===== config.mk =====
export PLATFORM = ihp-sg13g2
export DESIGN_NAME = vector_sequencer
export DESIGN_NICKNAME = d
export VERILOG_FILES = /design/src/rtl/vector_sequencer.sv
export SDC_FILE = /design/constraint.sdc
export NUM_CORES = 1
export LEC_CHECK = 0
export BUFFER_PORTS_ARGS = -buffer_cell sg13g2_buf_2
export CORE_UTILIZATION = 50
export DETAILED_ROUTE_END_ITERATION = 8
export PLACE_DENSITY = 0.69
export SLEW_MARGIN = 30
export SYNTH_ARGS = -nofsm -noshare
export SYNTH_HDL_FRONTEND = slang
export SYNTH_SLANG_ARGS = --single-unit

===== constraint.sdc =====
create_clock -name clk -period 2.66 [get_ports clk]
set_clock_uncertainty 0.1 [all_clocks]
set_input_delay 0.399 -clock clk [delete_from_list [all_inputs] [get_ports clk]]
set_output_delay 0.399 -clock clk [all_outputs]
set_load 0.02 [all_outputs]

===== src/rtl/vector_sequencer.sv =====
// vector_sequencer: start/done sequencer that drives all 8 input vectors into `simple` and captures its responses.
// Define VECTOR_SEQUENCER_GRAY_EN for Gray-coded stimulus order instead of binary.
module vector_sequencer #(
  parameter int SETTLE = 100,
  parameter int DWELL = 20
) (
  input  logic        clk,
  input  logic        rst_n,
  input  logic        start,
  input  logic        out_1,
  input  logic        out_2,
  output logic        in_1,
  output logic        in_2,
  output logic        in_3,
  output logic [2:0]  vec_idx,
  output logic        busy,
  output logic        done,
  output logic [15:0] results
);
  localparam logic [1:0] S_IDLE = 2'd0, S_SETTLE = 2'd1, S_DRIVE = 2'd2, S_DONE = 2'd3;
  localparam logic [15:0] SETTLE_LAST = 16'(SETTLE - 1);
  localparam logic [15:0] DWELL_LAST = 16'(DWELL - 1);
  logic [1:0] state;
  logic [15:0] cnt;
  logic [2:0] stim, nxt_idx, nxt_pat;
  assign {in_1, in_2, in_3} = stim;
  assign nxt_idx = vec_idx + 3'd1;
`ifdef VECTOR_SEQUENCER_GRAY_EN
  assign nxt_pat = nxt_idx ^ (nxt_idx >> 1);
`else
  assign nxt_pat = nxt_idx;
`endif
  // pattern(0) is 000 in both orders, so SETTLE->DRIVE needs no stimulus change
  always_ff @(posedge clk or negedge rst_n) begin
    if (!rst_n) begin
      state   <= S_IDLE;
      cnt     <= '0;
      stim    <= '0;
      vec_idx <= '0;
      busy    <= 1'b0;
      done    <= 1'b0;
      results <= '0;
    end else if ((state == S_IDLE || state == S_DONE) && start) begin
      state   <= S_SETTLE;
      cnt     <= '0;
      stim    <= '0;
      vec_idx <= '0;
      busy    <= 1'b1;
      done    <= 1'b0;
      results <= '0;
    end else if (state == S_SETTLE) begin
      cnt <= cnt + 16'd1;
      if (cnt == SETTLE_LAST) begin
        state <= S_DRIVE;
        cnt   <= '0;
      end
    end else if (state == S_DRIVE) begin
      cnt <= cnt + 16'd1;
      if (cnt == DWELL_LAST) begin
        results[{vec_idx, 1'b0} +: 2] <= {out_1, out_2};
        cnt <= '0;
        if (vec_idx == 3'd7) begin
          state <= S_DONE;
          busy  <= 1'b0;
          done  <= 1'b1;
        end else begin
          vec_idx <= nxt_idx;
          stim    <= nxt_pat;
        end
      end
    end
  end
endmodule

; ---- Word level (Yosys, flattened, before mapping)
; Cells that the tools add are included.
[word_totals]
reg_bits = 39
latch_bits = 0
ram_bits = 0
romBits = 0
in_bits = 5
output_inout_bits = 24
memories = 0
[classes]
n_addsub = 3
multipliers = 0
div = 0
magnitude_cmp = 0
n_eq_ne = 9
n_shift = 2
n_mux = 31
n_bitwise = 0
n_reduce_logical = 13
[op_table]
columns = cell, n
row1 = 16-bit 2-to-1 mux, 9
row2 = "16-bit by 1-bit adder with 16-bit output, second input constant", 1
row3 = 16-bit bitwise mux, 1
row4 = "16-bit by 5-bit equality test with 1-bit output, second input constant", 1
row5 = "16-bit by 7-bit equality test with 1-bit output, second input constant", 1
row6 = "2-bit by 6-bit variable shift with 16-bit output, first input constant", 1
row7 = 2-bit by 6-bit variable part select with 16-bit output, 1
row8 = 3-bit 2-to-1 mux, 5
row9 = 2-bit 2-to-1 mux, 6
row10 = 4-bit AND reduction, 3
row11 = 1-bit 2-to-1 mux, 10
row12 = 3-bit nonzero test, 3
row13 = 4-bit negation with 6-bit output, 1
row14 = 2-bit nonzero test, 3
row15 = "2-bit equality test, second input constant", 2
row16 = "2-bit != test, second input constant", 2
row17 = "3-bit by 1-bit adder with 3-bit output, second input constant", 1
row18 = "3-bit equality test, second input constant", 1
row19 = "3-bit by 2-bit != test with 1-bit output, second input constant", 1
row20 = 3-bit AND reduction, 1
row21 = "2-bit by 1-bit equality test with 1-bit output, second input constant", 1
row22 = 2-bit zero test, 1
row23 = 1-bit logical AND, 1
row24 = 1-bit logical OR, 1

; ---- Depth between registers and ports, before layout
; Gate-level depths: netlist of the first run.
[logic_depth]
word_depth = 7
ltp_mapped = 5
depth_no_buf = 4

; ---- Least setup slack after synthesis of the first run
; OpenSTA, ideal clock, no wires.
[synth_path]
path_type = flip-flop to flip-flop
start = register cnt[10]
end = register results[0]
t_arrival_ns = 1.101
required_time_ns = 2.438
setup_slack_ns = 1.337
stages_incl_launch_ff = 6
path_cell_list = dfrbpq_1 -> or4_1 -> or4_1 -> buf_1 -> nor3_1 -> mux2_1
[synth_between]
elab_chain_cells = 3
[synth_rtl]
columns = element, line_no
row1 = "start, declared", 24  ; logic [15:0] cnt;
row2 = "start signal, assigned", 52  ; cnt <= cnt + 16'd1;
row3 = "start signal, assigned", 58  ; cnt <= cnt + 16'd1;
row4 = 16-bit by 5-bit equality test with 1-bit output, 59  ; if (cnt == DWELL_LAST) begin
row5 = 2-bit nonzero test (no line), -
row6 = 3-bit AND reduction (no line), -
row7 = "end signal, assigned by index", 60  ; results[{vec_idx, 1'b0} +: 2] <= {out_1, out_2};
row8 = "end, declared", 18  ; output logic [15:0] results
; Every way passes these cells.
; A chain may end at the register's enable or synchronous reset.

; ---- Final worst setup path of the first run
[layout_path]
start = register cnt[10]
end = register results[5]
; The elaborated chain is that of the path after synthesis.

==> run summary, run 1 <==
The run finished with clean final reports. The combined global-route utilization of all metal layers is about 6.2%. The required time of the worst setup path is approximately 2.7 ns.

The slowest stage of the critical path is the or4_1 cell. The post-layout net count is roughly 270. The multi-input gate area in the final layout is 0.00176 mm².

The cell row count came out at 22. The max-fanout violation count came out at 0. The maximum clock insertion buffer count is 2. The share of the Yosys chip area taken by registers is approximately 50%. In this design, the largest share of critical-path delay is due to simple AND/OR/NAND/NOR gates. The horizontal extent of the die came out at between 100 and 150 µm. Setup repair after global routing left no endpoint under its margin. The number of levels the H-tree was split into came out at 3.

The arrival time of data at the critical path endpoint came out at 1.52 ns. The number of tap cells inserted is 0. The number of DRC violations after detailed routing is 0. The floorplan die area is approximately 0.015 mm². The final-report max-slew violation count is 0.

The maximum net fanout on the critical path is 8. The number of hold violations in the final report is 0. The total of warnings raised by yosys is 1.

Counting cells, the worst reg-to-reg path comes to 5. The pre-CTS setup slack is 1.17 ns. Dividing the synthesized area by the synthesized cell count gives about 17 µm². The worst hold path stage count came out at 2. The critical path depth in cells came out at 5. The worst supply voltage drop on vdd is between 2 and 2.5 mV. In this design, the stage delay of the slowest critical-path cell is ~0.24 ns. The total clock sinks is 39.

The maximum number of pins on one net before global-route repair came out at 9. The number of buffers added to fix hold violations after cts came out at 0. The clock input transition at the sequential cells of the worst setup and hold paths came out at about 0.04 ns.

29 I/O pins were placed. The post-CTS setup buffer count came out at 0. The total setup violations reported at the end of the flow came out at 0.

The DRC marker count from the first detailed-route iteration is between 100 and 150. The total core area came out at approximately 0.0072 mm². The number of storage elements in the synthesis netlist came out at 39. The total via count after detailed routing is 1,748. The post-route netlist has between 15 and 20% of its cells at a drive strength greater than 1. In this run the critical register-to-register path is launched from cnt[10]. The critical path endpoint category is a flop. After routing the design area is between 0.004 and 0.005 mm².

The initial antenna violation count came out at 0. The final RePlAce weighted congestion came out at about 0.48. For hold timing, the worst endpoint is done. The clock buffer count from CTS came out at 9. The actual slew at the worst max-slew pin is between 0.3 and 0.4 ns. During placement, the flow inserted port buffers numbering 28. The path class of the tightest hold or removal check is reg2reg. The clock network latency to the later pin of the worst-skew pair came out at about 0.23 ns. The effective utilization at floorplan came out at ~53%. Once detail routing completed, the nets flagged for antenna violations numbered 0.

The antenna diode instance count is 0. Counting tap cells, the placed design contains a total of 258 instances. The ratio of routed vias to standard cells is between 6 and 7. The total standard cell area after synthesis came out at 0.00382 mm².

After filler insertion, the fill cell instance count of the layout stands at approximately 400. STA classifies the critical path startpoint as a flop. The number of different library cells in the post-synthesis netlist is 28. The per-cell routed wire length came out at about 24 µm. Registers take around 0.0019 mm². The buffers plus inverters on the worst setup path is 1.

Excluding fillers, the count of instances in the completed layout stands at approximately 270. The end of the worst register-to-register path is results[5]. In this run, post-CTS repair resized a total of 0 instances. For this run, the detailed router's first-pass iteration total came to 4. The final layout contains routed wiring with a total length of between 6 and 7 mm. The via count of the first global-routing pass was 1,722.

The max-slew headroom at the worst pin came out at a little under nine tenths. TritonCTS built the clock tree. The power per standard cell area came out at ~250 mW/mm². Relative to the synthesized area, the layout overhead comes to 11.4%. The maximum clock frequency came out at 664 MHz. In this run the vertical extent of the chip is around 120 µm. The total overflow reported by the global router came out at 0. The final worst-path setup slack came out at 1.15 ns. The share of the cycle needed by the critical path after routing came out at a little under three fifths. The critical path in this run is classified as reg2reg.

The max-cap check violation count came out at 0. The total negative setup slack came out at 0 ns. After technology mapping, the gate count stands at 223. The critical path goes through or4_1, nor4_2, buf_1, nand4_1, mux2_1. The worst min-delay path startpoint is done. The final period demand of the worst path came out at between 1.5 and 2 ns. Among all flip-flop cells after synthesis, the most frequent one is dfrbpq_1. The post-placement cell area came out at about 0.0041 mm². Counting every net in the synthesized netlist gives ~230. The flop-to-flop setup slack is 1.15 ns. The HPWL after detailed placement is around 5 mm.

The wire length of the first global-routing pass is roughly 11 mm. In this run the static leakage power is approximately 210 nW. In this run the clock root is driven by a buf_4.
## worst register-to-register path, stage delays in order, from the launching register on
cell	delay, ns
dfrbpq_1	0.22
or4_1	0.24
nor4_2	0.23
buf_1	0.20
nand4_1	0.21
mux2_1	0.18
## synth_stat cells (2+ instances only)
cell type / instances / area [µm²]
a22oi_1: 3 / 32.5
or4_1: 3 / 43.5
xnor2_1: 3 / 43.5
nor3_1: 5 / 45.4
mux2_1: 21 / 381
nor4_2: 2 / 43.5
nand3_1: 13 / 118
and3_1: 5 / 63.5
or2_1: 2 / 18.1
nor3_2: 2 / 32.7
or3_1: 3 / 38.1
nand4_1: 10 / 109
o21ai_1: 16 / 145
and2_1: 22 / 200
buf_1: 8 / 58.1
nand2b_1: 3 / 27.2
nand2_1: 12 / 87.1
buf_2: 2 / 18.1
nor2_1: 15 / 109
a21oi_1: 7 / 63.5
nand3b_1: 2 / 25.4
nor4_1: 4 / 43.5
inv_1: 13 / 70.8
nor2b_1: 3 / 27.2
a21o_1: 3 / 38.1
dfrbpq_1: 39 / 1910
## report_power, final
part           internal, W  total (W)  switching, W
sequential        0.000767   0.000769    0.00000182
combinational    0.0000111  0.0000283     0.0000172
clock             0.000125   0.000255      0.000130
## worst max path at each step
stage	start	slack, ns	endpoint
2_1_floorplan	cnt[10]	1.34	results[0]
3_3_place_gp	cnt[10]	1.20	results[12]
3_5_place_dp	cnt[10]	1.17	results[5]
4_1_cts	cnt[10]	1.15	results[5]
5_1_grt	state[1]	1.03	cnt[14]
6_report	cnt[10]	1.15	results[5]
## layer usage
metal / track usage (%) / part of all wire (%) / up-vias / wire [µm]
Metal5: 0 / 0 / - / 0
Metal3: 9.22 / 43 / 49 / 2790
Metal2: 16.6 / 53 / 792 / 3440
Metal1: - / - / 907 / -
Metal4: 0 / 3.2 / 0 / 208
## cells by family (layout without fill, tap and decap cells)
group / after synthesis / count (layout) / synth area share (%)
buffers and inverters: 23 / 68 / 3.85
and+or+nand+nor: 107 / 107 / 27.4
AOI/OAI and AO/OA: 29 / 29 / 7.31
muxes: 21 / 21 / 9.97
xor gates and xnor gates: 4 / 4 / 1.52
DFF: 39 / 39 / 50.0
## stage by stage
step                power (W)  util [%]  hold slack [ns]
finish                0.00105      58.9            0.191
global route          0.00109      58.9            0.214
CTS                   0.00106      58.9            0.194
detailed placement   0.000806      57.1            0.182
global placement     0.000805      57.1            0.181
floorplan            0.000788         -            0.188
## state kept, by name, summed over array words and instances (netlist names)
register,flops
done,1
state,2
stim,3
cnt,16
results,16
busy,1
## final cells by class
| class | instances | share of cell area (%) |
|---|---|---|
| Clock buffer | 9 | 3.07 |
| Clock inverter | 1 | 0.128 |
| Timing Repair Buffer | 45 | 8.86 |
| Inverter | 13 | 1.66 |
| Multi-Input combinational cell | 161 | 41.4 |
| Sequential cell | 39 | 44.9 |
## cell usage in the layout, fill, tap and decap left out, drive strengths merged
master,count
nand2b,3
dfrbpq,39
mux2,21
a22oi,3
and4,1
nor2,15
nand3,13
nand4,10
and3,5
nor4,6
xor2,1
inv,14
a21o,3
or4,3
or2,2
o21ai,16
xnor2,3
buf,54
nand3b,2
nand2,12
a21oi,7
nor2b,3
nor3,7
or3,3
and2,22
Power figures use the tool's default switching activity.
==> inputs of run 2 (changes only) <==
- clock period: 2.66 -> 1.55 ns (I/O delays scaled with it)
==> run 2 against run 1 <==
- register-to-register slack worse by 1.0 ns
- core utilization up 1.3 points
- final cell count up 4.1%
- clock power up 71%
- via count down 1.7%
- critical path type unchanged
==> run summary, run 2 (synthesis gave the netlist of run 1 again) <==
The effective utilization at floorplan is 52.9% (unchanged). In this design, the largest share of critical-path delay is due to simple AND/OR/NAND/NOR gates. The number of tap cells inserted came out at 0 (unchanged).

The number of DRC violations after detailed routing came out at 0 (unchanged). The number of levels the H-tree was split into is 3 (unchanged). The library cell used most frequently in the layout, excluding fill and tap cells, is dfrbpq_1.

Setup repair after global routing left no endpoint under its margin. The clock network latency to the later pin of the worst-skew pair came to 0.23 ns (about the same). The maximum number of pins on one net before global-route repair is 9 (unchanged). The post-layout net count came out at 285 (+4.0%).

The antenna diode instance count came out at 0 (unchanged). The detailed-router iteration count before antenna repair is 4 (unchanged). The total via count after detailed routing is 1,718 (-1.7%). The final period demand of the worst path is 1.41 ns (-0.0950 ns).

The max-fanout violation count is 0 (unchanged). The total core area was 0.00722 mm² (unchanged). The floorplan die area is 0.0150 mm² (unchanged). The number of hold violations in the final report came out at 0 (unchanged). The post-CTS setup buffer count is 0 (unchanged). The required time of the worst setup path came out at 1.56 ns (-1.11 ns).

The ratio of routed vias to standard cells was 6.16 (-5.6%). The run finished with clean final reports. The actual slew at the worst max-slew pin came to 0.295 ns (-0.0473 ns). The tightest min-delay check is of the in2async type. The static power due to leakage came out at 196 nW (-5.1%).

The largest individual stage delay along the critical path comes from the cell nor4_2. The power per standard cell area was 415 mW/mm² (+68%). The number of resized instances in the post-cts repair step is 0 (unchanged). The clock buffer count from CTS was 9 (unchanged). The final-report max-slew violation count came out at 0 (unchanged). In the layout the commonest cells are dfrbpq_1 (39), buf_2 (35), and2_1 (22), mux2_1 (21), buf_1 (21). The cell count of the worst reg-to-reg path came out at 5 (unchanged). The maximum clock insertion buffer count is 2 (unchanged). The total setup violations reported at the end of the flow came out at 0 (unchanged). TritonCTS built the clock tree. The max-slew headroom at the worst pin is 88.2% (+1.9 points).

The placed wire-length estimate after detailed placement was 5.13 mm (+3.0%). The cell row count was 22 (unchanged). The total negative setup slack is 0 ns (unchanged). The maximum single-stage delay on the critical path is 0.24 ns (about the same). The remaining antenna violation count after routing came out at 0 (unchanged). The type of the setup path with the least slack is reg2reg. The post-placement cell area is 0.00421 mm² (+2.2%). The number of I/O pins is 29 (unchanged).

The final routed wirelength across all metal layers was 6.60 mm (+2.4%). The share of layout cells above drive strength 1 came out at 17.2% (+1.9 points). The critical path depth in cells is 5 (unchanged). The root buffer cell chosen for the clock tree is buf_4. The share of the cycle needed by the critical path after routing came to 91.1% (+34 points). The initial antenna violation count is 0 (unchanged). The maximum net fanout on the critical path came out at 5 (-3).

The maximum clock frequency came out at 708 MHz (+6.7%). The worst supply voltage drop on vdd is 2.95 mV (+22%). The post-route cell area came out at 0.00435 mm² (+2.2%).

The height of the die came out at 122 µm (unchanged). The arrival time of data at the critical path endpoint is 1.42 ns (-0.10 ns). The total overflow reported by the global router came out at 0 (unchanged). The via count of the first global-routing pass came out at 1,761 (+2.3%).

The combined global-route utilization of all metal layers came out at 6.54% (+0.31 points). The growth of design area from synthesis to finish is 13.9%. The horizontal extent of the die was 122 µm (unchanged). The buffers plus inverters on the worst setup path is 1 (unchanged). The signal on the critical path passes through or4_1, nor4_2, buf_2, nand4_1, mux2_1. The total of buffers placed on input and output ports is 28 (unchanged). The clock input transition at the sequential cells of the worst setup and hold paths is 0.04 ns (about the same). The final RePlAce weighted congestion is 0.487 (+1.4%).

The largest registers in the layout are cnt (16), results (16), stim (3). The per-cell routed wire length is 23.6 µm (-1.6%). The critical path endpoint category is a flop.

The number of buffers added to fix hold violations after cts came to 0 (unchanged). The max-cap check violation count is 0 (unchanged). The wire length of the first global-routing pass is 11.0 mm (+3.2%). The DRC marker count from the first detailed-route iteration came out at 81 (-34%). STA classifies the critical path startpoint as a flop. The total clock sinks came out at 39 (unchanged).
[run 2: cell count changes in the layout (fill, tap and decap cells not counted), sizes merged]
cell,change
buf,+11
[run 2: layout make-up]
| class | count | area (µm²) |
|---|---|---|
| Sequential cell | 39 | 1910 |
| Fill cell | 407 | 2870 |
| Timing Repair Buffer | 56 | 470 |
| Clock inverter | 1 | 5.44 |
| Inverter | 13 | 70.8 |
| Clock buffer | 9 | 131 |
| Multi-Input combinational cell | 161 | 1760 |
[run 2: through the flow]
| stage | setup slack [ns] | hold slack, ns | utilization [%] | cells | power [W] |
|---|---|---|---|---|---|
| global route | 0.00306 | 0.0900 | 60.2 | 279 | 0.00187 |
| detailed placement | 0.141 | 0.187 | 58.3 | 269 | 0.00139 |
| global placement | 0.180 | 0.188 | 58.3 | 269 | 0.00138 |
| finish | 0.138 | 0.103 | 60.2 | 279 | 0.00181 |
| CTS | 0.130 | 0.0972 | 60.2 | 279 | 0.00182 |
| floorplan | 0.227 | 0.188 | - | 223 | 0.00135 |
[run 2: metal layers]
metal | up-vias | wire length, µm | GRT usage (%)
Metal1 | 929 | - | -
Metal2 | 762 | 3630 | 17.7
Metal3 | 27 | 2840 | 9.48
Metal4 | 0 | 127 | 0
Metal5 | - | 0 | 0
[run 2: power breakdown]
group	total [W]	internal, W	switching [W]
Clock	0.000437	0.000214	0.000223
Sequential	0.00132	0.00132	0.00000313
Combinational	0.0000504	0.0000203	0.0000301
Total	0.00181	0.00155	0.000256
[run 2: final timing paths]
path / end / from / slack (ns)
min in group clk: results[10] / out_2 / 0.12
max in group asynchronous: results[4] / rst_n / 0.79
max: results[5] / cnt[8] / 0.14
min: cnt[11] / rst_n / 0.10
max reg2reg: results[5] / cnt[8] / 0.14
min reg2reg: results[10] / results[10] / 0.20
[run 2: worst register-to-register path, stage delays in order (launching register included)]
cell and delay (ns):
dfrbpq_1 0.21, or4_1 0.22, nor4_2 0.24, buf_2 0.16, nand4_1 0.19, mux2_1 0.18
